The PDK used here is ASAP7 with modified .lib files: the timing, capacitance and power values were changed, while the .lef, .gds and wire RC files are unchanged. All results below are for the modified .lib, and differ from what the original PDK gives.

[src/rtl/store_buffer.sv]
// Posted-write FIFO between the MEM-stage store path and the word-addressed data memory.
// Define STORE_FWD_EN to forward matching buffered stores to loads instead of stalling them.
module store_buffer #(
  parameter int DEPTH = 4,
  parameter int AW    = 32
) (
  input  logic                   clk,
  input  logic                   rst_n,
  input  logic                   st_valid_i,
  output logic                   st_ready_o,
  input  logic [AW-1:0]          st_addr_i,
  input  logic [AW-1:0]          st_data_i,
  input  logic                   ld_valid_i,
  input  logic [AW-1:0]          ld_addr_i,
  output logic                   ld_stall_o,
  output logic                   ld_fwd_hit_o,
  output logic [AW-1:0]          ld_fwd_data_o,
  output logic [AW-1:0]          mem_addr_o,
  output logic [AW-1:0]          mem_wdata_o,
  output logic                   mem_write_o,
  output logic                   mem_read_o,
  output logic                   empty_o,
  output logic [$clog2(DEPTH):0] count_o
);

  localparam int PW = $clog2(DEPTH);
  localparam int CW = PW + 1;

  typedef enum logic [2:0] {
    ARB_FULL,
    ARB_LOAD,
    ARB_MATCH,
    ARB_DRAIN,
    ARB_IDLE
  } arb_e;

  // Only the word address is kept; byte-offset bits never reach memory.
  logic [AW-3:0] entryAddr_q [DEPTH];
  logic [AW-1:0] entryData_q [DEPTH];
  logic [PW-1:0] head_q, head_d;
  logic [PW-1:0] tail_q, tail_d;
  logic [CW-1:0] count_q, count_d;
  logic          push;
  logic          pop;
  logic          match;
  logic [AW-1:0] matchData;
  logic          unusedBits;
  arb_e          arb;

  assign st_ready_o = (count_q < CW'(DEPTH));
  assign empty_o    = (count_q == '0);
  assign count_o    = count_q;
  assign push       = st_valid_i && st_ready_o;
  assign pop        = mem_write_o;

  // Scan oldest to youngest so the youngest matching entry overwrites earlier hits.
  always_comb begin
    match     = 1'b0;
    matchData = '0;
    for (int i = 0; i < DEPTH; i++) begin
      if (ld_valid_i && (CW'(i) < count_q) &&
          (entryAddr_q[head_q + PW'(i)] == ld_addr_i[AW-1:2])) begin
        match     = 1'b1;
        matchData = entryData_q[head_q + PW'(i)];
      end
    end
  end

  always_comb begin
    if (count_q == CW'(DEPTH))     arb = ARB_FULL;
    else if (ld_valid_i && !match) arb = ARB_LOAD;
    else if (ld_valid_i)           arb = ARB_MATCH;
    else if (count_q != '0)        arb = ARB_DRAIN;
    else                           arb = ARB_IDLE;
  end

  always_comb begin
    mem_write_o   = 1'b0;
    mem_read_o    = 1'b0;
    mem_addr_o    = '0;
    mem_wdata_o   = '0;
    ld_stall_o    = 1'b0;
    ld_fwd_hit_o  = 1'b0;
    ld_fwd_data_o = '0;
    case (arb)
      ARB_FULL, ARB_MATCH, ARB_DRAIN: begin
        mem_write_o = 1'b1;
        mem_addr_o  = {entryAddr_q[head_q], 2'b00};
        mem_wdata_o = entryData_q[head_q];
      end
      ARB_LOAD: begin
        mem_read_o = 1'b1;
        mem_addr_o = ld_addr_i;
      end
      default: ;
    endcase
`ifdef STORE_FWD_EN
    if ((arb == ARB_FULL || arb == ARB_MATCH) && match) begin
      ld_fwd_hit_o  = 1'b1;
      ld_fwd_data_o = matchData;
    end
    ld_stall_o = (arb == ARB_FULL) && ld_valid_i && !match;
`else
    ld_stall_o = (arb == ARB_FULL || arb == ARB_MATCH) && ld_valid_i;
`endif
  end

`ifdef STORE_FWD_EN
  assign unusedBits = ^st_addr_i[1:0];
`else
  assign unusedBits = ^{st_addr_i[1:0], matchData};
`endif

  always_comb begin
    head_d  = head_q;
    tail_d  = tail_q;
    count_d = count_q;
    if (push) tail_d = tail_q + 1'b1;
    if (pop)  head_d = head_q + 1'b1;
    case ({push, pop})
      2'b10:   count_d = count_q + 1'b1;
      2'b01:   count_d = count_q - 1'b1;
      default: ;
    endcase
  end

  always_ff @(posedge clk or negedge rst_n) begin
    if (!rst_n) begin
      head_q  <= '0;
      tail_q  <= '0;
      count_q <= '0;
    end else begin
      head_q  <= head_d;
      tail_q  <= tail_d;
      count_q <= count_d;
    end
  end

  // Entry payload needs no reset: occupancy alone decides which entries are live.
  always_ff @(posedge clk) begin
    if (push) begin
      entryAddr_q[tail_q] <= st_addr_i[AW-1:2];
      entryData_q[tail_q] <= st_data_i;
    end
  end

endmodule
[config.mk]
export PLATFORM = asap7
export DESIGN_NAME = store_buffer
export DESIGN_NICKNAME = d
export VERILOG_FILES = /design/src/rtl/store_buffer.sv
export SDC_FILE = /design/constraint.sdc
export NUM_CORES = 1
export LEC_CHECK = 0
export BC_NLDM_LIB_FILES = /design/modified/asap7sc7p5t_AO_RVT_FF_nldm_211120.lib /design/modified/asap7sc7p5t_INVBUF_RVT_FF_nldm_220122.lib /design/modified/asap7sc7p5t_OA_RVT_FF_nldm_211120.lib /design/modified/asap7sc7p5t_SIMPLE_RVT_FF_nldm_211120.lib /design/modified/asap7sc7p5t_SEQ_RVT_FF_nldm_220123.lib
export CAP_MARGIN = 20
export CORE_UTILIZATION = 45
export CORNER = BC
export DETAILED_ROUTE_END_ITERATION = 10
export DONT_BUFFER_PORTS = 1
export PLACE_DENSITY_LB_ADDON = 0.2
export RECOVER_POWER = 50
export SYNTH_ARGS = -nofsm -noshare
export SYNTH_HDL_FRONTEND = slang
export SYNTH_SLANG_ARGS = --single-unit
[constraint.sdc]
# times in ps, capacitances in fF
create_clock -name clk -period 270 [get_ports clk]
set_input_delay 27 -clock clk [delete_from_list [all_inputs] [get_ports clk]]
set_output_delay 27 -clock clk [all_outputs]
set_load 1 [all_outputs]
[asap7_excerpts/config.mk]
# Some lines of asap7/config.mk
# The design's config.mk overrides what is set with ?=.
export DONT_USE_CELLS          = *x1p*_ASAP7* *xp*_ASAP7*
export DONT_USE_CELLS          += SDF* ICG*
export IO_PLACER_H             ?= M4
export IO_PLACER_V             ?= M5
export PLACE_DENSITY ?= 0.60
export MIN_ROUTING_LAYER       ?= M2
export MIN_CLK_ROUTING_LAYER   ?= M4
export MAX_ROUTING_LAYER       ?= M7
[asap7_excerpts/tech.lef]
# Some lines of asap7/lef/asap7_tech_1x_201209.lef
LAYER M2
  TYPE ROUTING ;
  DIRECTION HORIZONTAL ;
  WIDTH 0.018 ;
  PITCH 0.045 0.036 ;
END M2
LAYER M3
  TYPE ROUTING ;
  DIRECTION VERTICAL ;
  PITCH 0.036 ;
  WIDTH 0.018 ;
END M3
LAYER M4
  TYPE ROUTING ;
  DIRECTION HORIZONTAL ;
  PITCH 0.048 ;
  WIDTH 0.024 ;
END M4
LAYER M5
  TYPE ROUTING ;
  DIRECTION VERTICAL ;
  PITCH 0.048 ;
  WIDTH 0.024 ;
END M5
LAYER M6
  TYPE ROUTING ;
  DIRECTION HORIZONTAL ;
  PITCH 0.064 ;
  WIDTH 0.032 ;
END M6
LAYER M7
  TYPE ROUTING ;
  DIRECTION VERTICAL ;
  PITCH 0.064 ;
  WIDTH 0.032 ;
  TYPE ROUTING ;
  DIRECTION VERTICAL ;
END M7
# Some lines of asap7/lef/asap7sc7p5t_28_R_1x_220121a.lef
SITE asap7sc7p5t
  CLASS CORE ;
  SIZE 0.054 BY 0.270 ;
END asap7sc7p5t
[asap7_excerpts/setRC.tcl]
# Some lines of asap7/setRC.tcl
# Resistance in kohm and capacitance in fF, per um of wire. Final timing uses extracted values instead.
set_layer_rc -layer M2 -resistance 4.62311E-02 -capacitance 1.84542E-01
set_layer_rc -layer M3 -resistance 3.63251E-02 -capacitance 1.53955E-01
set_layer_rc -layer M4 -resistance 2.03083E-02 -capacitance 1.89434E-01
set_layer_rc -layer M5 -resistance 1.93005E-02 -capacitance 1.71593E-01
set_layer_rc -layer M6 -resistance 1.18619E-02 -capacitance 1.76146E-01
set_layer_rc -layer M7 -resistance 1.25311E-02 -capacitance 1.47030E-01
set_wire_rc -signal -resistance 3.23151E-02 -capacitance 1.73323E-01
set_wire_rc -clock -resistance 5.13971E-02 -capacitance 1.44549E-01
[asap7_excerpts/modified/cells.lib]
/* modified .lib (not the original values) */
/* Excerpt of the modified library that the flow read. Cells: for some kinds of gate, the type with
   the most instances after synthesis (run 1). Some cells of the worst setup path after synthesis
   (run 1) are included. Some of that path's arcs have their delay table, with only the index points
   near the path's slews and loads. Of an arc's conditions, only those that set its delay on the
   path are kept. Further tables are examples, with their first few index points only. Units and
   nominal conditions, the same in each file, are given once. Other cells, attributes and tables are
   omitted. */
/* /design/modified/asap7sc7p5t_AO_RVT_FF_nldm_211120.lib (modified) */
library (asap7sc7p5t_AO_RVT_FF_nldm_211120) {
  delay_model : table_lookup;
  capacitive_load_unit (1,ff);
  leakage_power_unit : "1pW";
  time_unit : "1ps";
  voltage_unit : "1V";
  nom_voltage : 0.77;
  lu_table_template (delay_template_7x7_x1) {
    variable_1 : input_net_transition;
    variable_2 : total_output_net_capacitance;
  }
  power_lut_template (power_template_7x7_x1) {
    variable_1 : input_transition_time;
    variable_2 : total_output_net_capacitance;
  }
  cell (AO21x1_ASAP7_75t_R) {
    area : 0.08748;
    leakage_power () {
      value : 136.145;
    }
    pin (Y) {
      direction : output;
      function : "(A1 * A2) + (B)";
      internal_power () {
        related_pin : "B";
        when : "(!A1 * !A2)";
        rise_power (power_template_7x7_x1) {
          index_1 ("5, 10, 20");
          index_2 ("0.72, 1.44, 2.88");
          values ( \
            "0.113352, 0.118685, 0.12331", \
            "0.10791, 0.112298, 0.117084", \
            "0.104723, 0.1087, 0.113755" \
          );
        }
      }
    }
    pin (A1) {
      direction : input;
      capacitance : 0.582808;
    }
    pin (A2) {
      direction : input;
      capacitance : 0.596123;
    }
    pin (B) {
      direction : input;
      capacitance : 0.596395;
    }
  }
  cell (AO22x2_ASAP7_75t_R) {
    area : 0.1458;
    pin (Y) {
      direction : output;
      function : "(A1 * A2) + (B1 * B2)";
      timing () {
        related_pin : "B1";
        timing_sense : positive_unate;
        timing_type : combinational;
        when : "(!A1 * A2 * B2)";
        cell_rise (delay_template_7x7_x1) {
          index_1 ("5, 10, 20, 40");
          index_2 ("1.44, 2.88");
          values ( \
            "9.95129, 11.6205", \
            "10.534, 12.1996", \
            "11.6537, 13.3243", \
            "13.2918, 15.0079" \
          );
        }
      }
    }
    pin (A1) {
      direction : input;
      capacitance : 0.538342;
    }
    pin (A2) {
      direction : input;
      capacitance : 0.585096;
    }
    pin (B1) {
      direction : input;
      capacitance : 0.572818;
    }
    pin (B2) {
      direction : input;
      capacitance : 0.60984;
    }
  }
}
/* /design/modified/asap7sc7p5t_INVBUF_RVT_FF_nldm_220122.lib (modified) */
library (asap7sc7p5t_INVBUF_RVT_FF_nldm_211120) {
  lu_table_template (delay_template_7x7_x1) {
    variable_1 : input_net_transition;
    variable_2 : total_output_net_capacitance;
  }
  cell (BUFx2_ASAP7_75t_R) {
    area : 0.0729;
    leakage_power () {
      value : 210.488;
    }
    pin (Y) {
      direction : output;
      function : "A";
    }
    pin (A) {
      direction : input;
      capacitance : 0.438552;
    }
  }
  cell (BUFx6f_ASAP7_75t_R) {
    area : 0.1458;
    pin (Y) {
      direction : output;
      function : "A";
      timing () {
        related_pin : "A";
        timing_sense : positive_unate;
        timing_type : combinational;
        cell_fall (delay_template_7x7_x1) {
          index_1 ("5, 10");
          index_2 ("2.88, 5.76, 11.52, 23.04");
          values ( \
            "8.28009, 9.43803, 11.3839, 14.8359", \
            "9.48922, 10.6387, 12.599, 16.0439" \
          );
        }
      }
    }
    pin (A) {
      direction : input;
      capacitance : 1.0132;
    }
  }
  cell (INVx1_ASAP7_75t_R) {
    area : 0.04374;
    leakage_power () {
      value : 73.7126;
    }
    pin (Y) {
      direction : output;
      function : "!A";
      timing () {
        related_pin : "A";
        timing_sense : negative_unate;
        timing_type : combinational;
        cell_rise (delay_template_7x7_x1) {
          index_1 ("5, 10");
          index_2 ("0.72, 1.44, 2.88");
          values ( \
            "3.03736, 4.19227, 6.45377", \
            "3.90171, 5.17572, 7.42704" \
          );
        }
      }
    }
    pin (A) {
      direction : input;
      capacitance : 0.519624;
    }
  }
}
/* /design/modified/asap7sc7p5t_OA_RVT_FF_nldm_211120.lib (modified) */
library (asap7sc7p5t_OA_RVT_FF_nldm_211120) {
  lu_table_template (delay_template_7x7_x1) {
    variable_1 : input_net_transition;
    variable_2 : total_output_net_capacitance;
  }
  cell (OA211x2_ASAP7_75t_R) {
    area : 0.11664;
    leakage_power () {
      value : 263.688;
    }
    pin (Y) {
      direction : output;
      function : "(A1 * B * C) + (A2 * B * C)";
    }
    pin (A1) {
      direction : input;
      capacitance : 0.573636;
    }
    pin (A2) {
      direction : input;
      capacitance : 0.604644;
    }
    pin (B) {
      direction : input;
      capacitance : 0.463238;
    }
    pin (C) {
      direction : input;
      capacitance : 0.474097;
    }
  }
  cell (OAI21x1_ASAP7_75t_R) {
    area : 0.11664;
    pin (Y) {
      direction : output;
      function : "(!A1 * !A2) + (!B)";
      timing () {
        related_pin : "B";
        timing_sense : negative_unate;
        timing_type : combinational;
        when : "(!A1 * A2)";
        cell_fall (delay_template_7x7_x1) {
          index_1 ("10, 20, 40");
          index_2 ("1.44, 2.88");
          values ( \
            "7.40013, 9.71518", \
            "9.27373, 12.0344", \
            "11.697, 15.2921" \
          );
        }
      }
    }
    pin (A1) {
      direction : input;
      capacitance : 1.31356;
    }
    pin (A2) {
      direction : input;
      capacitance : 1.14366;
    }
    pin (B) {
      direction : input;
      capacitance : 1.46162;
    }
  }
}
/* /design/modified/asap7sc7p5t_SIMPLE_RVT_FF_nldm_211120.lib (modified) */
library (asap7sc7p5t_SIMPLE_RVT_FF_nldm_250407) {
  lu_table_template (delay_template_7x7) {
    variable_1 : input_net_transition;
    variable_2 : total_output_net_capacitance;
  }
  power_lut_template (power_template_7x7) {
    variable_1 : input_transition_time;
    variable_2 : total_output_net_capacitance;
  }
  cell (AND2x2_ASAP7_75t_R) {
    area : 0.08748;
    cell_leakage_power : 209.282;
    leakage_power () {
      value : 209.282;
    }
    pin (Y) {
      direction : output;
      function : "(A * B)";
      timing () {
        related_pin : "A";
        timing_sense : positive_unate;
        timing_type : combinational;
        cell_rise (delay_template_7x7) {
          index_1 ("5, 10, 20");
          index_2 ("1.44, 2.88");
          values ( \
            "7.76969, 9.1001", \
            "8.2883, 9.61743", \
            "9.21384, 10.55" \
          );
        }
      }
    }
    pin (A) {
      direction : input;
      capacitance : 0.520285;
    }
    pin (B) {
      direction : input;
      capacitance : 0.53085;
    }
  }
  cell (NAND2x1_ASAP7_75t_R) {
    area : 0.08748;
    cell_leakage_power : 121.218;
    leakage_power () {
      value : 121.218;
    }
    pin (Y) {
      direction : output;
      function : "(!A) + (!B)";
    }
    pin (A) {
      direction : input;
      capacitance : 1.07898;
    }
    pin (B) {
      direction : input;
      capacitance : 1.08055;
    }
  }
  cell (NAND2x2_ASAP7_75t_R) {
    area : 0.1458;
    pin (Y) {
      direction : output;
      function : "(!A) + (!B)";
      timing () {
        related_pin : "B";
        timing_sense : negative_unate;
        timing_type : combinational;
        cell_rise (delay_template_7x7) {
          index_1 ("5, 10, 20");
          index_2 ("1.44, 2.88, 5.76");
          values ( \
            "6.08885, 8.10479, 11.9358", \
            "7.60605, 9.64022, 13.4894", \
            "9.76349, 12.4462, 16.7213" \
          );
        }
      }
    }
    pin (A) {
      direction : input;
      capacitance : 2.09909;
    }
    pin (B) {
      direction : input;
      capacitance : 2.22176;
    }
  }
  cell (NOR2x1_ASAP7_75t_R) {
    area : 0.08748;
    cell_leakage_power : 72.0205;
    leakage_power () {
      value : 72.0205;
    }
    pin (Y) {
      direction : output;
      function : "(!A * !B)";
      internal_power () {
        related_pin : "B";
        rise_power (power_template_7x7) {
          index_1 ("5, 10");
          index_2 ("0.72, 1.44");
          values ( \
            "0.489533, 0.500846", \
            "0.476955, 0.486336" \
          );
        }
      }
    }
    pin (A) {
      direction : input;
      capacitance : 0.958707;
    }
    pin (B) {
      direction : input;
      capacitance : 0.971687;
    }
  }
  cell (NOR3x2_ASAP7_75t_R) {
    area : 0.2916;
    pin (Y) {
      direction : output;
      function : "(!A * !B * !C)";
      timing () {
        related_pin : "A";
        timing_sense : negative_unate;
        timing_type : combinational;
        cell_fall (delay_template_7x7) {
          index_1 ("5, 10");
          index_2 ("1.44, 2.88");
          values ( \
            "5.9113, 7.55444", \
            "7.14837, 8.79875" \
          );
        }
      }
    }
    pin (A) {
      direction : input;
      capacitance : 2.55241;
    }
    pin (B) {
      direction : input;
      capacitance : 2.49519;
    }
    pin (C) {
      direction : input;
      capacitance : 2.31605;
    }
  }
  cell (OR3x1_ASAP7_75t_R) {
    area : 0.08748;
    cell_leakage_power : 186.385;
    leakage_power () {
      value : 186.385;
    }
    pin (Y) {
      direction : output;
      function : "(A) + (B) + (C)";
    }
    pin (A) {
      direction : input;
      capacitance : 0.549104;
    }
    pin (B) {
      direction : input;
      capacitance : 0.515077;
    }
    pin (C) {
      direction : input;
      capacitance : 0.542865;
    }
  }
  cell (OR5x1_ASAP7_75t_R) {
    area : 0.11664;
    pin (Y) {
      direction : output;
      function : "(A) + (B) + (C) + (D) + (E)";
      timing () {
        related_pin : "D";
        timing_sense : positive_unate;
        timing_type : combinational;
        cell_fall (delay_template_7x7) {
          index_1 ("5, 10, 20");
          index_2 ("0.72, 1.44, 2.88");
          values ( \
            "26.3631, 29.0617, 33.4451", \
            "27.1565, 29.8566, 34.2288", \
            "28.5618, 31.2618, 35.6316" \
          );
        }
      }
    }
    pin (A) {
      direction : input;
      capacitance : 0.476566;
    }
    pin (B) {
      direction : input;
      capacitance : 0.438882;
    }
    pin (C) {
      direction : input;
      capacitance : 0.437198;
    }
    pin (D) {
      direction : input;
      capacitance : 0.437539;
    }
    pin (E) {
      direction : input;
      capacitance : 0.471785;
    }
  }
  cell (TIEHIx1_ASAP7_75t_R) {
    area : 0.04374;
    cell_leakage_power : 1.02917;
    leakage_power () {
      value : 1.02917;
    }
    pin (H) {
      direction : output;
      function : "1";
    }
  }
  cell (XNOR2x2_ASAP7_75t_R) {
    area : 0.16038;
    cell_leakage_power : 213.024;
    leakage_power () {
      value : 213.024;
    }
    pin (Y) {
      direction : output;
      function : "(A * B) + (!A * !B)";
      timing () {
        related_pin : "A";
        timing_sense : non_unate;
        timing_type : combinational;
        cell_rise (delay_template_7x7) {
          index_1 ("5, 10, 20");
          index_2 ("1.44, 2.88, 5.76");
          values ( \
            "11.4044, 12.6515, 14.8904", \
            "12.0399, 13.2899, 15.5266", \
            "13.1521, 14.4005, 16.643" \
          );
        }
      }
    }
    pin (A) {
      direction : input;
      capacitance : 1.04977;
    }
    pin (B) {
      direction : input;
      capacitance : 0.98391;
    }
  }
}
/* /design/modified/asap7sc7p5t_SEQ_RVT_FF_nldm_220123.lib (modified) */
library (asap7sc7p5t_SEQ_RVT_FF_nldm_220123) {
  lu_table_template (delay_template_7x7) {
    variable_1 : input_net_transition;
    variable_2 : total_output_net_capacitance;
  }
  power_lut_template (passive_power_template_7x1) {
    variable_1 : input_transition_time;
  }
  cell (DFFASRHQNx1_ASAP7_75t_R) {
    area : 0.37908;
    pin (QN) {
      direction : output;
      function : "IQN";
      timing () {
        related_pin : "CLK";
        timing_sense : non_unate;
        timing_type : rising_edge;
        cell_fall (delay_template_7x7) {
          index_1 ("5, 10");
          index_2 ("0.72, 1.44");
          values ( \
            "18.9916, 21.0292", \
            "19.7884, 21.8285" \
          );
        }
      }
    }
    pin (CLK) {
      direction : input;
      capacitance : 0.493089;
    }
    pin (D) {
      direction : input;
      capacitance : 0.61096;
    }
    pin (RESETN) {
      direction : input;
      capacitance : 0.786851;
    }
    pin (SETN) {
      direction : input;
      capacitance : 1.14117;
    }
    ff (IQN,IQNN) {
      clear : "!SETN";
      clocked_on : "CLK";
      next_state : "!D";
      preset : "!RESETN";
    }
  }
  cell (DFFHQNx1_ASAP7_75t_R) {
    area : 0.2916;
    leakage_power () {
      value : 275.777;
    }
    pin (QN) {
      direction : output;
      function : "IQN";
    }
    pin (CLK) {
      direction : input;
      capacitance : 0.51157;
      internal_power () {
        when : "(!D * !QN)";
        fall_power (passive_power_template_7x1) {
          index_1 ("5, 10");
          values ( \
            "0.423364, 0.419947" \
          );
        }
      }
    }
    pin (D) {
      direction : input;
      capacitance : 0.608923;
    }
    ff (IQN,IQNN) {
      clocked_on : "CLK";
      next_state : "!D";
    }
  }
}
The following results are with the modified .lib, not the original.
# ---- Yosys cells after proc, flatten, opt, wreduce, memory -nomap -nowiden
# Memory sizes are Yosys's and may differ from the RTL's.
# Cells that the tools add are included.
# W data, S select, Z words.
dict set report totals {
  ram_bits 248
  output_inout_bits 105
  n_memories 2
  reg_bits 7
}
dict set report classes {
  eq_ne 10
  add_sub_neg 6
  mux 15
  n_reduce_logical 18
  order_cmp 5
}
# memory depth width rd rd_ports_with_merged_regs wr line
set memory_table {}
lappend memory_table {entryData_q 4 32 1 0 1 39} ;# logic [AW-1:0] entryData_q [DEPTH];
lappend memory_table {entryAddr_q 4 30 4 0 1 38} ;# logic [AW-3:0] entryAddr_q [DEPTH];
# op count
set ops {}
lappend ops {{$eq A30 B30 Y1} 4}
lappend ops {{$pmux W32 S2} 1}
lappend ops {{$mux W32} 1}
lappend ops {{$mux W3} 4}
lappend ops {{$logic_and A1 B1 Y1} 11}
lappend ops {{$mux W1} 8}
lappend ops {{$eq A3 B2 Y1 const B} 2}
lappend ops {{$logic_not A3 Y1} 2}
lappend ops {{$lt A1 B3 Y1 const A} 2}
lappend ops {{$lt A2 B3 Y1 const A} 2}
lappend ops {{$pmux W3 S2} 1}
lappend ops {{$add A2 B1 Y2 const B} 2}
lappend ops {{$add A2 B2 Y2 const B} 2}
lappend ops {{$add A3 B1 Y3 const B} 1}
lappend ops {{$eq A3 B1 Y1 const B} 1}
lappend ops {{$eq A3 B3 Y1 const B} 1}
lappend ops {{$lt A3 B3 Y1 const B} 1}
lappend ops {{$reduce_bool A3 Y1} 1}
lappend ops {{$reduce_or A3 Y1} 1}
lappend ops {{$sub A3 B1 Y3 const B} 1}
lappend ops {{$eq A2 B1 Y1 const B} 1}
lappend ops {{$eq A2 B2 Y1 const B} 1}
lappend ops {{$reduce_bool A2 Y1} 1}
lappend ops {{$logic_not A1 Y1} 1}
lappend ops {{$logic_or A1 B1 Y1} 1}

# ---- Logic depth before layout (Yosys ltp)
# Gate-level depths: netlist (run 1).
dict set report logic_depth {
  ltp_word 16
  depth_mapped 16
  mapped_depth_nobuf 10
}

# ---- Worst setup path before layout (run 1)
# OpenSTA, ideal clock, no wires.
dict set report synth_path {
  path_kind {register to output}
  startpoint {reg head_q[0]}
  endpoint {out mem_addr_o[10]}
  setup_slack_ps 38.7
  arrival_time_ps 204.3
  t_required_ps 243.0
  stages_incl_launch_ff 16
  path_cell_list {DFFASRHQNx1 BUFx6f BUFx12f BUFx6f NAND2x2 OAI21x1 AO32x1 OR5x1 OR5x1 NOR3x1 AO31x2 NOR3x2 NOR2x1 BUFx6f BUFx3 AO22x2}
}
dict set report synth_between {
  elab_chain_cells 14
}
# element line
set synth_lines {}
lappend synth_lines {{start: declaration} 40} ;# logic [PW-1:0] head_q, head_d;
lappend synth_lines {{start signal: assignment} 129} ;# head_q <= '0;
lappend synth_lines {{start signal: assignment} 133} ;# head_q <= head_d;
lappend synth_lines {{$add A2 B1 Y2 / $mem_v2 Z4 W30 (equally long branches)} n/a}
lappend synth_lines {{$mem_v2 Z4 W30 (*)} n/a}
lappend synth_lines {{$eq A30 B30 Y1 / $logic_and A1 B1 Y1 (equally long branches)} {62, 61}}
lappend synth_lines {{$logic_and A1 B1 Y1 / $mux W1 (equally long branches)} 61} ;# if (ld_valid_i && (CW'(i) < count_q) &&
lappend synth_lines {{$mux W1 (3 in series)} 61}
lappend synth_lines {{$logic_not A1 Y1} 71} ;# else if (ld_valid_i && !match) arb = ARB_LOAD;
lappend synth_lines {{$logic_and A1 B1 Y1} 71}
lappend synth_lines {{$mux W3} 71}
lappend synth_lines {{$mux W3} 70} ;# if (count_q == CW'(DEPTH)) arb = ARB_FULL;
lappend synth_lines {{$eq A3 B2 Y1 / $logic_not A3 Y1 (equally long branches)} 85} ;# case (arb)
lappend synth_lines {{$reduce_or A3 Y1} 85}
lappend synth_lines {{$pmux W32 S2 (*)} 85}
lappend synth_lines {{end: declaration} 18} ;# output logic [AW-1:0] mem_addr_o,
# Every way passes the cells marked *; elsewhere a longest branch is shown, timed or not.

# ---- Final worst setup path (run 1)
dict set report layout_path {
  startpoint {reg head_q[0]}
  endpoint {out mem_wdata_o[17]}
}
dict set report layout_between {
  elab_chain_cells 14
}
# element line
set layout_lines {}
lappend layout_lines {{$add A2 B1 Y2 / $mem_v2 Z4 W30 (equally long branches)} n/a}
lappend layout_lines {{$mem_v2 Z4 W30 / $eq A30 B30 Y1 (equally long branches)} n/a}
lappend layout_lines {{$eq A30 B30 Y1 / $logic_and A1 B1 Y1 (equally long branches)} {62, 61}}
lappend layout_lines {{$logic_and A1 B1 Y1 / $mux W1 (equally long branches)} 61}
lappend layout_lines {{$mux W1 (3 in series)} 61}
lappend layout_lines {{$logic_not A1 Y1} 71}
lappend layout_lines {{$logic_and A1 B1 Y1} 71}
lappend layout_lines {{$mux W3} 71}
lappend layout_lines {{$mux W3} 70}
lappend layout_lines {{$eq A3 B2 Y1 / $logic_not A3 Y1 (equally long branches)} 85}
lappend layout_lines {{$reduce_or A3 Y1} 85}
lappend layout_lines {{$mux W32 (*)} 85}
lappend layout_lines {{end: declaration} 19} ;# output logic [AW-1:0] mem_wdata_o,
# Marks and branches as above.

# ---- The excerpt's cells in the synthesized netlist (run 1)
# cell count area_um2
set synth_cell_usage {}
lappend synth_cell_usage {AO21x1 360 31.493}
lappend synth_cell_usage {NOR2x1 285 24.932}
lappend synth_cell_usage {DFFHQNx1 248 72.317}
lappend synth_cell_usage {BUFx2 194 14.143}
lappend synth_cell_usage {AND2x2 144 12.597}
lappend synth_cell_usage {INVx1 137 5.992}
lappend synth_cell_usage {NAND2x1 134 11.722}
lappend synth_cell_usage {OA211x2 118 13.764}
lappend synth_cell_usage {XNOR2x2 69 11.066}
lappend synth_cell_usage {OR3x1 26 2.274}
lappend synth_cell_usage {OAI21x1 24 2.799}
lappend synth_cell_usage {AO22x2 17 2.479}
lappend synth_cell_usage {OR5x1 10 1.166}
lappend synth_cell_usage {BUFx6f 8 1.166}
lappend synth_cell_usage {DFFASRHQNx1 7 2.654}
lappend synth_cell_usage {NOR3x2 1 0.292}
lappend synth_cell_usage {NAND2x2 1 0.146}
lappend synth_cell_usage {TIEHIx1 1 0.044}
lappend synth_cell_usage {{types not in the excerpt (28)} 328 40.197}
lappend synth_cell_usage {{all cells} 2112 251.243}

# ---- Slew, load and delay along the worst setup path after synthesis (run 1)
# OpenSTA, ideal clock, no wires.
dict set report synth_path_start {
  path_kind {register to output}
  launch_clk_at_ps 0.0
}
# cell arc edge_in_out input_transition_ps fanout output_load_fF cell_delay_ps
set synth_arcs {}
lappend synth_arcs {DFFASRHQNx1 {CLK to QN} {rise to fall} 0.0 1 1.01 19.0}
lappend synth_arcs {BUFx6f {A to Y} {fall to fall} 8.5 4 3.55 9.4}
lappend synth_arcs {BUFx12f {A to Y} {fall to fall} 4.5 10 7.65 9.0}
lappend synth_arcs {BUFx6f {A to Y} {fall to fall} 5.3 10 7.80 10.2}
lappend synth_arcs {NAND2x2 {B to Y} {fall to rise} 7.1 2 1.92 7.4}
lappend synth_arcs {OAI21x1 {B to Y} {rise to fall} 12.7 4 2.48 9.7}
lappend synth_arcs {AO32x1 {B2 to Y} {fall to fall} 13.1 1 0.47 14.2}
lappend synth_arcs {OR5x1 {E to Y} {fall to fall} 4.8 1 0.44 25.7}
lappend synth_arcs {OR5x1 {D to Y} {fall to fall} 8.3 1 1.26 28.9}
lappend synth_arcs {NOR3x1 {A to Y} {fall to rise} 12.2 1 1.15 8.2}
lappend synth_arcs {AO31x2 {A1 to Y} {rise to rise} 12.0 2 3.57 13.1}
lappend synth_arcs {NOR3x2 {A to Y} {rise to fall} 10.0 2 1.50 7.2}
lappend synth_arcs {NOR2x1 {B to Y} {fall to rise} 11.3 2 1.45 8.4}
lappend synth_arcs {BUFx6f {A to Y} {rise to rise} 11.2 10 7.39 11.1}
lappend synth_arcs {BUFx3 {A to Y} {rise to rise} 7.7 10 6.61 12.6}
lappend synth_arcs {AO22x2 {B1 to Y} {rise to rise} 11.6 1 1.00 10.2}
dict set report synth_path_end {
  arrival_time_ps 204.3
  t_required_ps 243.0
  setup_slack_ps 38.7
}

The following results are with the modified .lib, not the original.
==> impl_results.html, run 1 <==
<table>
<tr><th>Metric</th><th>Value</th></tr>
<tr><th colspan="2">Detailed routing</th></tr>
<tr><td>Antenna Violating Nets Remaining</td><td>0</td></tr>
<tr><td>Wirelength per Cell</td><td>2.66 um</td></tr>
<tr><td>Total number of vias</td><td>19100</td></tr>
<tr><td>DRC violation total after the first TritonRoute iteration</td><td>372</td></tr>
<tr><td>First-pass DRT Iterations</td><td>7</td></tr>
<tr><td>DRC violation count after routing</td><td>0</td></tr>
<tr><td>Average vias per placed instance</td><td>7.72</td></tr>
<tr><td>Drt total wl</td><td>6580 um</td></tr>
<tr><th colspan="2">Placement</th></tr>
<tr><td>Placer congestion estimate</td><td>0.660</td></tr>
<tr><td>Number of port buffers</td><td>0</td></tr>
<tr><td>Post-detail-place hpwl</td><td>4850 um</td></tr>
<tr><th colspan="2">Timing</th></tr>
<tr><td>Max Fclk</td><td>3300 MHz</td></tr>
<tr><td>Final number of hold-violating endpoints</td><td>0</td></tr>
<tr><td>Final number of max-transition violations</td><td>0</td></tr>
<tr><td>Final setup violation count</td><td>67</td></tr>
<tr><td>Slew at the pin closest to its max-slew limit</td><td>158 ps</td></tr>
<tr><td>Final critical path time including I/O delays and setup</td><td>303 ps</td></tr>
<tr><td>Worst setup skew after layout</td><td>4.59 ps</td></tr>
<tr><td>Unrepaired setup endpoints after global routing</td><td>yes</td></tr>
<tr><td>Final worst-path cycle share</td><td>1.12</td></tr>
<tr><td>Worst hold-check slack</td><td>1.72 ps</td></tr>
<tr><td>Setup WS post-layout</td><td>-32.8 ps</td></tr>
<tr><td>Max-slew headroom at the worst pin</td><td>0.505</td></tr>
<tr><th colspan="2">Die</th></tr>
<tr><td>FP Rows</td><td>87</td></tr>
<tr><td>Die span in x</td><td>25.6 um</td></tr>
<tr><td>Initial Utilization</td><td>0.453</td></tr>
<tr><td>IO Pins</td><td>205</td></tr>
<tr><td>Core area</td><td>554 um2</td></tr>
<tr><td>Area of the die</td><td>657 um2</td></tr>
<tr><td>Chip Height</td><td>25.6 um</td></tr>
<tr><th colspan="2">Layout</th></tr>
<tr><td>Layout filler cell count</td><td>2864</td></tr>
<tr><td>Leading cell types in the layout, fill and taps excluded</td><td>348 x AO21x1, 284 x NOR2x1, 248 x DFFHQNx1</td></tr>
<tr><td>Multi-input combinational cell area</td><td>154 um2</td></tr>
<tr><td>Total number of nets in the final design</td><td>2392</td></tr>
<tr><td>Sequential cell area</td><td>75.0 um2</td></tr>
<tr><td>Antenna cell count</td><td>0</td></tr>
<tr><td>Layout overhead on the synthesized area</td><td>11.9%</td></tr>
<tr><td>Fraction of layout cells with a size suffix above 1</td><td>0.375</td></tr>
<tr><td>Leading cell type in the layout, fill and taps excluded</td><td>AO21x1</td></tr>
<tr><th colspan="2">Clocking</th></tr>
<tr><td>Clk Latency, worst-skew pair</td><td>45 ps</td></tr>
<tr><td>Total CTS buffers</td><td>19</td></tr>
<tr><td>CTS HTree Levels</td><td>1</td></tr>
<tr><td>Deepest clock path buffer count</td><td>3</td></tr>
<tr><td>Clock Tree Root</td><td>BUFx8</td></tr>
<tr><td>Clock tree from TritonCTS</td><td>built</td></tr>
<tr><td>CTS Sinks</td><td>255</td></tr>
<tr><td>Clock transition at the registers of the reported paths</td><td>11 ps</td></tr>
<tr><th colspan="2">Yosys</th></tr>
<tr><td>Post-synthesis cell count</td><td>2112</td></tr>
<tr><td>Synthesized area per cell</td><td>0.119 um2</td></tr>
<tr><td>Sequential cell area fraction in the yosys report</td><td>0.298</td></tr>
<tr><td>Most used DFF post-synth</td><td>DFFHQNx1</td></tr>
<tr><td>Largest area contributor in the netlist</td><td>DFFHQNx1</td></tr>
<tr><td>Synthesis-stage register bit count</td><td>255</td></tr>
<tr><td>Yosys warning count</td><td>1</td></tr>
<tr><td>Async set-reset flop share out of synthesis</td><td>0.0275</td></tr>
<tr><td>Cell types occupying the most area after synthesis</td><td>DFFHQNx1 29%, AO21x1 13%, NOR2x1 9.9%, BUFx2 5.6%, OA211x2 5.5%</td></tr>
<tr><td>Number of distinct library cells after synthesis</td><td>46</td></tr>
<tr><td>Synth top area share</td><td>0.288</td></tr>
<tr><td>Netlist area before placement</td><td>251 um2</td></tr>
<tr><th colspan="2">Setup path</th></tr>
<tr><td>Type of destination of the critical path</td><td>primary output</td></tr>
<tr><td>Minimum setup slack among reg-to-reg paths</td><td>30 ps</td></tr>
<tr><td>Start of the worst register-to-register path</td><td>head_q[0]</td></tr>
<tr><td>Startpoint types</td><td>flop</td></tr>
<tr><td>Delay of the slowest critical-path stage</td><td>27 ps</td></tr>
<tr><td>Worst reg2reg path depth</td><td>14</td></tr>
<tr><td>Critical path start-end classification</td><td>reg -&gt; out</td></tr>
<tr><td>Max stage delay cell, worst path</td><td>OR5x1</td></tr>
<tr><td>End of the worst register-to-register path</td><td>head_q[1]</td></tr>
<tr><td>Data required time at the worst endpoint</td><td>243 ps</td></tr>
<tr><td>Cell-by-cell listing of the critical path</td><td>BUFx6f, INVx4, BUFx12f, AO21x2, OAI22x1, OR5x1, OR4x1, AOI211x1, AND5x2, NOR3x2, NOR2x2, BUFx6f, BUFx12f, OA21x2</td></tr>
<tr><td>Crit path DAT</td><td>276 ps</td></tr>
<tr><td>Critical-path maximum fanout</td><td>27</td></tr>
<tr><th colspan="2">Global route</th></tr>
<tr><td>Gr ovfl total</td><td>0</td></tr>
<tr><td>Via count of the first global-routing pass</td><td>17300</td></tr>
<tr><td>Global-route usage over all layers</td><td>0.117</td></tr>
<tr><td>First-pass GRT wire length</td><td>9630 um</td></tr>
<tr><td>Maximum number of pins on one net before global-route repair</td><td>69</td></tr>
<tr><th colspan="2">Min path</th></tr>
<tr><td>Hold-critical path endpoint</td><td>entryData_q[0][6]</td></tr>
<tr><td>Worst hold path type</td><td>in -&gt; reg</td></tr>
<tr><td>Critical hold path startpoint</td><td>st_data_i[6]</td></tr>
<tr><td>WHS Path Cells</td><td>3</td></tr>
<tr><th colspan="2">Run status</th></tr>
<tr><td>Violated checks</td><td>negative setup slack</td></tr>
<tr><td>Status</td><td>finished, violations left</td></tr>
<tr><th colspan="2">Pwr</th></tr>
<tr><td>Standby leakage power</td><td>343 nW</td></tr>
<tr><td>Overall power</td><td>11.0 mW</td></tr>
<tr><td>Power Density</td><td>39200 nW/um2</td></tr>
<tr><td>Largest voltage drop on the vdd net</td><td>9.62 mV</td></tr>
<tr><th colspan="2">Job</th></tr>
<tr><td>Number of max-cap violations</td><td>0</td></tr>
</table>
==> registers in the layout, indices dropped and copies added (netlist names) <==
signal,count
entryData_q,128
tail_q,2
head_q,2
count_o,3
entryAddr_q,120
==> timing repair <==
item	in CTS	in global routing
setup buffers	15	2
gates resized for setup	70	24
setup endpoints to repair	67	67
cloned	6	1
pin swaps	20	11
hold buffers	222	9
hold endpoints to repair	258	13
==> synth_stat cells (all sizes together) (2+ instances only) <==
library cell and n:
AND4 18, AO22 42, OA211 118, AO211 8, OAI21 24, AOI221 2, OAI22 8, AO21 360
OA22 5, OR4 4, DFFHQN 248, AOI22 13, INV 137, AND5 8, XNOR2 70, AND3 24
NOR2 285, AO32 14, AOI21 52, DFFASRHQN 7, NAND2 135, AO221 5, AND2 144, NOR3 8
OR2 20, OR3 26, BUF 215, AOI211 17, OA21 67, OR5 10, XOR2 11
==> how the worst max path moves through the flow <==
stage / start / endpoint / slack, ps / cells past startpoint
after global routing: head_q[0] / mem_wdata_o[15] / -35 / 14
after floorplan: head_q[0] / mem_addr_o[10] / 39 / 15
after detailed placement: head_q[0] / mem_wdata_o[14] / 11 / 14
after CTS: head_q[0] / mem_wdata_o[14] / -21 / 14
after global placement: head_q[0] / mem_wdata_o[14] / 13 / 14
final: head_q[0] / mem_wdata_o[17] / -33 / 14
==> layer usage <==
metal | vias to the layer above | global-route usage | wire, um
M7 | - | 0 | 0
M6 | 0 | 0 | 3
M5 | 2 | 0.0271 | 262
M4 | 181 | 0.0400 | 711
M3 | 1131 | 0.243 | 3160
M2 | 10400 | 0.259 | 2440
M1 | 7466 | - | -
==> report_power, final <==
| group | leakage, nW | internal (mW) | switching, mW | total [mW] |
|---|---|---|---|---|
| logic | 251 | 3.52 | 3.83 | 7.35 |
| registers | 72.0 | 1.64 | 0.678 | 2.31 |
| clock network | 20.4 | 0.830 | 0.537 | 1.37 |
==> worst max-delay path, delay by kind of cell, from the launching register on <==
| family | cells | cell delay, ps |
|---|---|---|
| AO/OA/AOI/OAI | 4 | 49 |
| AND/OR/NAND/NOR | 5 | 85 |
| flip-flops | 1 | 25 |
| buffers and inverters | 5 | 49 |
==> kinds of logic after synthesis <==
family,Yosys count,share of synthesized area
compound gates,739,0.314
simple gates,683,0.245
buf+inv,352,0.0900
flops,255,0.298
xor+xnor,81,0.0518
other cells,2,0.000348
==> final cells by class <==
type / count / area share
clock buffers: 28 / 0.0282
clock inverters: 6 / 0.00290
inverters: 137 / 0.0215
multi-input cells: 1503 / 0.548
flip-flops and latches: 255 / 0.267
well taps: 174 / 0.0180
tie cells: 40 / 0.00622
repair buffers: 336 / 0.108
==> metrics by stage <==
stage	TNS, ps	std cells	utilization	area, um2	setup WS, ps
floorplan	0	2150	-	253	38.7
global placement	0	2190	0.452	250	12.9
detailed placement	0	2190	0.452	250	11.1
CTS	-1091	2467	0.505	280	-20.8
global route	-2110	2479	0.507	281	-35.4
finish	-1835	2479	0.507	281	-32.8
Note: power is estimated with default switching activity, not from simulation.
==> run 2: changes to the inputs <==
--- a/config.mk
+++ b/config.mk
@@ -7,7 +7,7 @@
 export LEC_CHECK = 0
 export BC_NLDM_LIB_FILES = /design/modified/asap7sc7p5t_AO_RVT_FF_nldm_211120.lib /design/modified/asap7sc7p5t_INVBUF_RVT_FF_nldm_220122.lib /design/modified/asap7sc7p5t_OA_RVT_FF_nldm_211120.lib /design/modified/asap7sc7p5t_SIMPLE_RVT_FF_nldm_211120.lib /design/modified/asap7sc7p5t_SEQ_RVT_FF_nldm_220123.lib
 export CAP_MARGIN = 20
-export CORE_UTILIZATION = 45
+export CORE_UTILIZATION = 64
 export CORNER = BC
 export DETAILED_ROUTE_END_ITERATION = 10
 export DONT_BUFFER_PORTS = 1
The following results are with the modified .lib, not the original.
==> impl_results.html, run 2 (synthesized netlist as in run 1, its figures left out) <==
<table>
<tr><th>Metric</th><th>Value</th></tr>
<tr><th colspan="2">Detailed routing</th></tr>
<tr><td>First-pass DRT Iterations</td><td>5 (was 7)</td></tr>
<tr><td>Total number of vias</td><td>20000 (was 19100)</td></tr>
<tr><td>DRC violation count after routing</td><td>0 (unchanged)</td></tr>
<tr><td>Wire length on M2</td><td>2240 um (was 2440 um)</td></tr>
<tr><td>Routed wire length on M3</td><td>2920 um (was 3160 um)</td></tr>
<tr><td>Antenna Violating Nets Remaining</td><td>0 (unchanged)</td></tr>
<tr><td>M4 wirelength from detailed routing</td><td>927 um (was 711 um)</td></tr>
<tr><td>Drt total wl</td><td>6300 um (was 6580 um)</td></tr>
<tr><td>Average vias per placed instance</td><td>7.90 (was 7.72)</td></tr>
<tr><td>DRC violation total after the first TritonRoute iteration</td><td>440 (was 372)</td></tr>
<tr><td>Wirelength per Cell</td><td>2.49 um (was 2.66 um)</td></tr>
<tr><th colspan="2">Layout</th></tr>
<tr><td>Layout filler cell count</td><td>1976 (was 2864)</td></tr>
<tr><td>Fraction of layout cells with a size suffix above 1</td><td>0.389 (was 0.375)</td></tr>
<tr><td>Register bank with the most flops</td><td>entryData_q (unchanged)</td></tr>
<tr><td>Antenna cell count</td><td>0 (unchanged)</td></tr>
<tr><td>Flip-flop count of the largest register, all copies and words added</td><td>128 (unchanged)</td></tr>
<tr><td>Leading cell types in the layout, fill and taps excluded</td><td>347 x AO21x1, 284 x NOR2x1, 267 x BUFx2 (was 348 x AO21x1, 284 x NOR2x1, 248 x DFFHQNx1)</td></tr>
<tr><td>Leading cell type in the layout, fill and taps excluded</td><td>AO21x1 (unchanged)</td></tr>
<tr><td>Total number of nets in the final design</td><td>2457 (was 2392)</td></tr>
<tr><td>Layout overhead on the synthesized area</td><td>13.8% (was 11.9%)</td></tr>
<tr><th colspan="2">Min path</th></tr>
<tr><td>Worst hold path type</td><td>in -&gt; reg (unchanged)</td></tr>
<tr><td>WHS Path Cells</td><td>4 (was 3)</td></tr>
<tr><td>Critical hold path startpoint</td><td>ld_valid_i (was st_data_i[6])</td></tr>
<tr><td>Hold-critical path endpoint</td><td>count_o[1] (was entryData_q[0][6])</td></tr>
<tr><th colspan="2">Timing</th></tr>
<tr><td>Final critical path time including I/O delays and setup</td><td>305 ps (was 303 ps)</td></tr>
<tr><td>Setup WS post-layout</td><td>-34.6 ps (was -32.8 ps)</td></tr>
<tr><td>Unrepaired setup endpoints after global routing</td><td>yes (unchanged)</td></tr>
<tr><td>Final setup violation count</td><td>67 (unchanged)</td></tr>
<tr><td>Worst setup skew after layout</td><td>4.06 ps (was 4.59 ps)</td></tr>
<tr><td>Max-slew headroom at the worst pin</td><td>0.133 (was 0.505)</td></tr>
<tr><td>Final worst-path cycle share</td><td>1.13 (was 1.12)</td></tr>
<tr><td>Max Fclk</td><td>3280 MHz (was 3300 MHz)</td></tr>
<tr><td>Setup_tns</td><td>-1980 ps (was -1835 ps)</td></tr>
<tr><td>Final number of max-transition violations</td><td>0 (unchanged)</td></tr>
<tr><td>Slew at the pin closest to its max-slew limit</td><td>278 ps (was 158 ps)</td></tr>
<tr><td>Final number of hold-violating endpoints</td><td>0 (unchanged)</td></tr>
<tr><th colspan="2">Setup path</th></tr>
<tr><td>Critical-path maximum fanout</td><td>30 (was 27)</td></tr>
<tr><td>End of the worst register-to-register path</td><td>head_q[1] (unchanged)</td></tr>
<tr><td>Worst reg2reg path depth</td><td>14 (unchanged)</td></tr>
<tr><td>Start of the worst register-to-register path</td><td>head_q[0] (unchanged)</td></tr>
<tr><td>Data required time at the worst endpoint</td><td>243 ps (about the same)</td></tr>
<tr><td>Minimum setup slack among reg-to-reg paths</td><td>34 ps (was 30 ps)</td></tr>
<tr><td>Critical path start-end classification</td><td>reg -&gt; out (unchanged)</td></tr>
<tr><td>Crit path DAT</td><td>278 ps (was 276 ps)</td></tr>
<tr><td>Type of destination of the critical path</td><td>primary output (unchanged)</td></tr>
<tr><td>Startpoint types</td><td>flop (unchanged)</td></tr>
<tr><th colspan="2">Clocking</th></tr>
<tr><td>Clock transition at the registers of the reported paths</td><td>8 ps (was 11 ps)</td></tr>
<tr><td>Clock tree from TritonCTS</td><td>built (unchanged)</td></tr>
<tr><td>Total CTS buffers</td><td>38 (was 19)</td></tr>
<tr><td>CTS Sinks</td><td>255 (unchanged)</td></tr>
<tr><td>Deepest clock path buffer count</td><td>3 (unchanged)</td></tr>
<tr><td>Clk Latency, worst-skew pair</td><td>49 ps (was 45 ps)</td></tr>
<tr><td>Clock Tree Root</td><td>BUFx4 (was BUFx8)</td></tr>
<tr><td>CTS HTree Levels</td><td>2 (was 1)</td></tr>
<tr><th colspan="2">Global route</th></tr>
<tr><td>Maximum number of pins on one net before global-route repair</td><td>90 (was 69)</td></tr>
<tr><td>Global-route usage over all layers</td><td>0.155 (was 0.117)</td></tr>
<tr><td>Gr ovfl total</td><td>0 (unchanged)</td></tr>
<tr><td>First-pass GRT wire length</td><td>9480 um (was 9630 um)</td></tr>
<tr><td>Via count of the first global-routing pass</td><td>17900 (was 17300)</td></tr>
<tr><th colspan="2">Die</th></tr>
<tr><td>Core area</td><td>390 um2 (was 554 um2)</td></tr>
<tr><td>Initial Utilization</td><td>0.645 (was 0.453)</td></tr>
<tr><td>IO Pins</td><td>205 (unchanged)</td></tr>
<tr><td>Die span in x</td><td>21.8 um (was 25.6 um)</td></tr>
<tr><td>Area of the die</td><td>476 um2 (was 657 um2)</td></tr>
<tr><td>Chip Height</td><td>21.8 um (was 25.6 um)</td></tr>
<tr><td>FP Rows</td><td>73 (was 87)</td></tr>
<tr><th colspan="2">Pwr</th></tr>
<tr><td>Overall power</td><td>11.2 mW (was 11.0 mW)</td></tr>
<tr><td>Standby leakage power</td><td>350 nW (was 343 nW)</td></tr>
<tr><td>Largest voltage drop on the vdd net</td><td>17.3 mV (was 9.62 mV)</td></tr>
<tr><td>Power Density</td><td>39200 nW/um2 (about the same)</td></tr>
<tr><th colspan="2">Job</th></tr>
<tr><td>Number of max-cap violations</td><td>1 (was 0)</td></tr>
<tr><th colspan="2">Placement</th></tr>
<tr><td>Number of port buffers</td><td>0 (unchanged)</td></tr>
<tr><td>Post-detail-place hpwl</td><td>4470 um (was 4850 um)</td></tr>
<tr><td>Placer congestion estimate</td><td>0.687 (was 0.660)</td></tr>
<tr><th colspan="2">Run status</th></tr>
<tr><td>Violated checks</td><td>max-capacitance violations, negative setup slack (was negative setup slack)</td></tr>
<tr><td>Status</td><td>finished, violations left (unchanged)</td></tr>
</table>
==> run 2: metrics by stage <==
step	cell area (um2)	instances	util	hold WS, ps	setup WS (ps)
6_report	286	2529	0.734	3.07	-34.6
5_1_grt	286	2529	0.734	0.327	-39.9
2_1_floorplan	253	2150	-	18.2	38.7
3_3_place_gp	250	2163	0.641	18.6	13.4
3_5_place_dp	250	2163	0.641	18.5	12.0
4_1_cts	285	2513	0.731	0.311	-26.6
==> run 2: final cells by class <==
cell class              instances  area (um2)  share of cell area
clock inverters                19        1.20             0.00418
inverters                     137        6.09              0.0213
clock buffers                  47        8.59              0.0300
well taps                     146        4.26              0.0149
multi-input cells            1503         154               0.539
flip-flops and latches        255        75.0               0.262
repair buffers                382        34.9               0.122
tie cells                      40        1.75             0.00612
==> run 2: worst max-delay path, stage by stage (launching register included) <==
cell and delay [ps]:
DFFASRHQNx1 26, BUFx6f 11, BUFx12f 10, NAND2x1 13, OA211x2 24, OR3x1 20
AOI22x1 7, OA211x2 17, AND5x1 15, AO31x2 13, NOR3x2 9, NOR2x2 10
BUFx6f 11, BUFx12f 9, OA21x2 14
==> run 2: how the worst max path moves through the flow <==
stage,start,to,slack [ps],depth (start not counted)
after floorplan,head_q[0],mem_addr_o[10],39,15
after detailed placement,head_q[0],mem_addr_o[3],12,15
after global routing,head_q[0],mem_wdata_o[0],-40,15
after global placement,head_q[0],mem_addr_o[31],13,15
final,head_q[0],mem_wdata_o[0],-35,14
after CTS,head_q[0],mem_wdata_o[0],-27,14
==> run 2: where the power goes <==
group / internal, mW / total (mW) / switching, mW
Sequential: 1.64 / 2.34 / 0.698
Combinational: 3.68 / 7.51 / 3.82
Clock: 0.842 / 1.36 / 0.523
==> run 2: per-layer routing <==
layer  track usage  share of wire  vias to the layer above
M2           0.358           0.36                    10600
M7               0              0                        -
M6               0        0.00048                        0
M5          0.0329          0.033                        2
M4          0.0632           0.15                      204
M1               -              -                     7610
M3           0.303           0.46                     1514
==> run 2: repair_timing <==
action / 4_1_cts / 5_1_grt
endpoints found under the hold margin: 259 / 1
setup buffers: 24 / 15
pin swaps: 15 / 14
endpoints found under the setup margin: 67 / 67
cloned: 5 / 0
hold buffers: 255 / 1
gates resized for setup: 71 / 10
==> run 3: changes to the inputs <==
--- a/config.mk
+++ b/config.mk
@@ -13,6 +13,7 @@
 export DONT_BUFFER_PORTS = 1
 export PLACE_DENSITY_LB_ADDON = 0.2
 export RECOVER_POWER = 50
+export SETUP_SLACK_MARGIN = 30.0
 export SYNTH_ARGS = -nofsm -noshare
 export SYNTH_HDL_FRONTEND = slang
 export SYNTH_SLANG_ARGS = --single-unit
The following results are with the modified .lib, not the original.
==> impl_results.html, run 3 (synthesized netlist as in run 1, its figures left out) <==
<table>
<tr><th>Metric</th><th>Value</th></tr>
<tr><th colspan="2">Global route</th></tr>
<tr><td>Gr ovfl total</td><td>0 (unchanged)</td></tr>
<tr><td>Via count of the first global-routing pass</td><td>17900 (unchanged)</td></tr>
<tr><td>M4 global-route usage</td><td>0.0632 (unchanged)</td></tr>
<tr><td>Global-route usage over all layers</td><td>0.155 (unchanged)</td></tr>
<tr><td>GR Util M2</td><td>0.358 (unchanged)</td></tr>
<tr><td>First-pass GRT wire length</td><td>9480 um (unchanged)</td></tr>
<tr><td>GR Layer Usage M3</td><td>0.303 (unchanged)</td></tr>
<tr><td>Routing layer with the top usage in global route</td><td>M2 (unchanged)</td></tr>
<tr><td>Maximum number of pins on one net before global-route repair</td><td>90 (unchanged)</td></tr>
<tr><th colspan="2">Setup path</th></tr>
<tr><td>Critical-path maximum fanout</td><td>30 (unchanged)</td></tr>
<tr><td>Data required time at the worst endpoint</td><td>243 ps (about the same)</td></tr>
<tr><td>Crit path DAT</td><td>278 ps (about the same)</td></tr>
<tr><td>Startpoint types</td><td>flop (unchanged)</td></tr>
<tr><td>Type of destination of the critical path</td><td>primary output (unchanged)</td></tr>
<tr><td>Critical path start-end classification</td><td>reg -&gt; out (unchanged)</td></tr>
<tr><th colspan="2">Placement</th></tr>
<tr><td>Placer congestion estimate</td><td>0.687 (unchanged)</td></tr>
<tr><td>Number of cells after detailed placement</td><td>2163 (unchanged)</td></tr>
<tr><td>Placed standard-cell area</td><td>250 um2 (unchanged)</td></tr>
<tr><td>Post-detail-place hpwl</td><td>4470 um (unchanged)</td></tr>
<tr><td>Setup slack at placement</td><td>12.0 ps (unchanged)</td></tr>
<tr><td>Number of port buffers</td><td>0 (unchanged)</td></tr>
<tr><th colspan="2">Clocking</th></tr>
<tr><td>Deepest clock path buffer count</td><td>3 (unchanged)</td></tr>
<tr><td>CTS Sinks</td><td>255 (unchanged)</td></tr>
<tr><td>CTS HTree Levels</td><td>2 (unchanged)</td></tr>
<tr><td>Clk Latency, worst-skew pair</td><td>49 ps (about the same)</td></tr>
<tr><td>Clock transition at the registers of the reported paths</td><td>8 ps (about the same)</td></tr>
<tr><td>Clock Tree Root</td><td>BUFx4 (unchanged)</td></tr>
<tr><td>Clock tree from TritonCTS</td><td>built (unchanged)</td></tr>
<tr><td>Total CTS buffers</td><td>38 (unchanged)</td></tr>
<tr><th colspan="2">Layout</th></tr>
<tr><td>Antenna cell count</td><td>0 (unchanged)</td></tr>
<tr><td>Multi-input combinational cell area</td><td>154 um2 (unchanged)</td></tr>
<tr><td>Leading cell type in the layout, fill and taps excluded</td><td>AO21x1 (unchanged)</td></tr>
<tr><td>Register bank with the most flops</td><td>entryData_q (unchanged)</td></tr>
<tr><td>Non-Filler Instances</td><td>2529 (unchanged)</td></tr>
<tr><td>Layout overhead on the synthesized area</td><td>13.8% (unchanged)</td></tr>
<tr><td>Leading cell types in the layout, fill and taps excluded</td><td>347 x AO21x1, 284 x NOR2x1, 267 x BUFx2 (unchanged)</td></tr>
<tr><td>Final standard cell utilization of the core</td><td>0.734 (unchanged)</td></tr>
<tr><td>Post-route cell area</td><td>286 um2 (unchanged)</td></tr>
<tr><td>Flip-flop count of the largest register, all copies and words added</td><td>128 (unchanged)</td></tr>
<tr><td>Fraction of layout cells with a size suffix above 1</td><td>0.389 (unchanged)</td></tr>
<tr><td>Sequential cell area</td><td>75.0 um2 (unchanged)</td></tr>
<tr><td>Total number of nets in the final design</td><td>2457 (unchanged)</td></tr>
<tr><td>Layout filler cell count</td><td>1976 (unchanged)</td></tr>
<tr><th colspan="2">Detailed routing</th></tr>
<tr><td>Drt total wl</td><td>6310 um (was 6300 um)</td></tr>
<tr><td>DRC violation total after the first TritonRoute iteration</td><td>462 (was 440)</td></tr>
<tr><td>Average vias per placed instance</td><td>7.90 (about the same)</td></tr>
<tr><td>Wirelength per Cell</td><td>2.49 um (about the same)</td></tr>
<tr><td>Antenna Violating Nets Remaining</td><td>0 (unchanged)</td></tr>
<tr><td>First-pass DRT Iterations</td><td>5 (unchanged)</td></tr>
<tr><td>Total number of vias</td><td>20000 (about the same)</td></tr>
<tr><td>DRC violation count after routing</td><td>0 (unchanged)</td></tr>
<tr><th colspan="2">Timing</th></tr>
<tr><td>Unrepaired setup endpoints after global routing</td><td>yes (unchanged)</td></tr>
<tr><td>Final number of max-transition violations</td><td>0 (unchanged)</td></tr>
<tr><td>Worst setup skew after layout</td><td>4.04 ps (was 4.06 ps)</td></tr>
<tr><td>Setup_tns</td><td>-2029 ps (was -1980 ps)</td></tr>
<tr><td>Final number of hold-violating endpoints</td><td>0 (unchanged)</td></tr>
<tr><td>Final worst-path cycle share</td><td>1.13 (about the same)</td></tr>
<tr><td>Worst hold-check slack</td><td>3.03 ps (was 3.07 ps)</td></tr>
<tr><td>Slew at the pin closest to its max-slew limit</td><td>278 ps (about the same)</td></tr>
<tr><td>Setup WS post-layout</td><td>-35.4 ps (was -34.6 ps)</td></tr>
<tr><td>Final critical path time including I/O delays and setup</td><td>305 ps (about the same)</td></tr>
<tr><td>Final setup violation count</td><td>67 (unchanged)</td></tr>
<tr><td>Max-slew headroom at the worst pin</td><td>0.133 (about the same)</td></tr>
<tr><td>Max Fclk</td><td>3270 MHz (was 3280 MHz)</td></tr>
<tr><th colspan="2">Pwr</th></tr>
<tr><td>Standby leakage power</td><td>350 nW (unchanged)</td></tr>
<tr><td>Largest voltage drop on the vdd net</td><td>17.3 mV (about the same)</td></tr>
<tr><td>Power Density</td><td>39200 nW/um2 (about the same)</td></tr>
<tr><td>Overall power</td><td>11.2 mW (about the same)</td></tr>
<tr><th colspan="2">Die</th></tr>
<tr><td>Core area</td><td>390 um2 (unchanged)</td></tr>
<tr><td>Area of the die</td><td>476 um2 (unchanged)</td></tr>
<tr><td>Die span in x</td><td>21.8 um (unchanged)</td></tr>
<tr><td>Chip Height</td><td>21.8 um (unchanged)</td></tr>
<tr><td>IO Pins</td><td>205 (unchanged)</td></tr>
<tr><td>FP Rows</td><td>73 (unchanged)</td></tr>
<tr><td>Initial Utilization</td><td>0.645 (unchanged)</td></tr>
<tr><th colspan="2">Run status</th></tr>
<tr><td>Status</td><td>finished, violations left (unchanged)</td></tr>
<tr><td>Violated checks</td><td>max-capacitance violations, negative setup slack (unchanged)</td></tr>
<tr><th colspan="2">Job</th></tr>
<tr><td>Number of max-cap violations</td><td>1 (unchanged)</td></tr>
<tr><th colspan="2">Min path</th></tr>
<tr><td>Worst hold path type</td><td>in -&gt; reg (unchanged)</td></tr>
</table>
run 3: cell counts in the layout (fill, tap and decap cells not counted):
No cell type changed its count.
run 3: worst max-delay path, stage by stage (launching register included):
cell and delay (ps):
DFFASRHQNx1 26, BUFx6f 11, BUFx12f 10, NAND2x1 13
OA211x2 24, OR3x1 20, AOI22x1 7, OA211x2 17
AND5x1 15, AO31x2 12, NOR3x2 9, NOR2x2 10
BUFx6f 11, BUFx12f 9, OA21x2 14
run 3: path summary, 6_finish.rpt:
check / from / end / slack, ps / depth (start not counted)
max: head_q[0] / mem_wdata_o[0] / -35 / 14
max in group asynchronous: rst_n / count_o[0] / 258 / 4
min in group asynchronous: rst_n / count_o[1] / 4 / 4
min: ld_valid_i / count_o[1] / 3 / 4
max reg2reg: head_q[0] / head_q[1] / 34 / 14
min reg2reg: entryData_q[3][24] / entryData_q[3][24] / 28 / 2
run 3: metal layers:
| layer | vias up | routed length (um) |
|---|---|---|
| M1 | 7610 | - |
| M2 | 10700 | 2240 |
| M3 | 1499 | 2930 |
| M4 | 211 | 928 |
| M5 | 3 | 204 |
| M6 | 0 | 3 |
| M7 | - | 0 |
run 3: repair_timing:
action,4_1_cts,5_1_grt
endpoints found under the setup margin,68,68
endpoints found under the hold margin,259,1
setup buffers,24,15
hold buffers,255,1
gates resized for setup,71,10
cloned,5,0
pin swaps,15,14
run 3: layout make-up:
| cell class | instances | area share |
|---|---|---|
| timing repair buffer | 382 | 0.122 |
| inverter | 137 | 0.0213 |
| clock inverter | 19 | 0.00418 |
| clock buffer | 47 | 0.0300 |
| multi-input combinational | 1503 | 0.539 |
| tap | 146 | 0.0149 |
| sequential | 255 | 0.262 |
| tie | 40 | 0.00612 |
run 3: power breakdown:
part	switching, mW	internal, mW
clock network	0.523	0.842
logic	3.82	3.68
registers	0.697	1.64
total	5.04	6.17
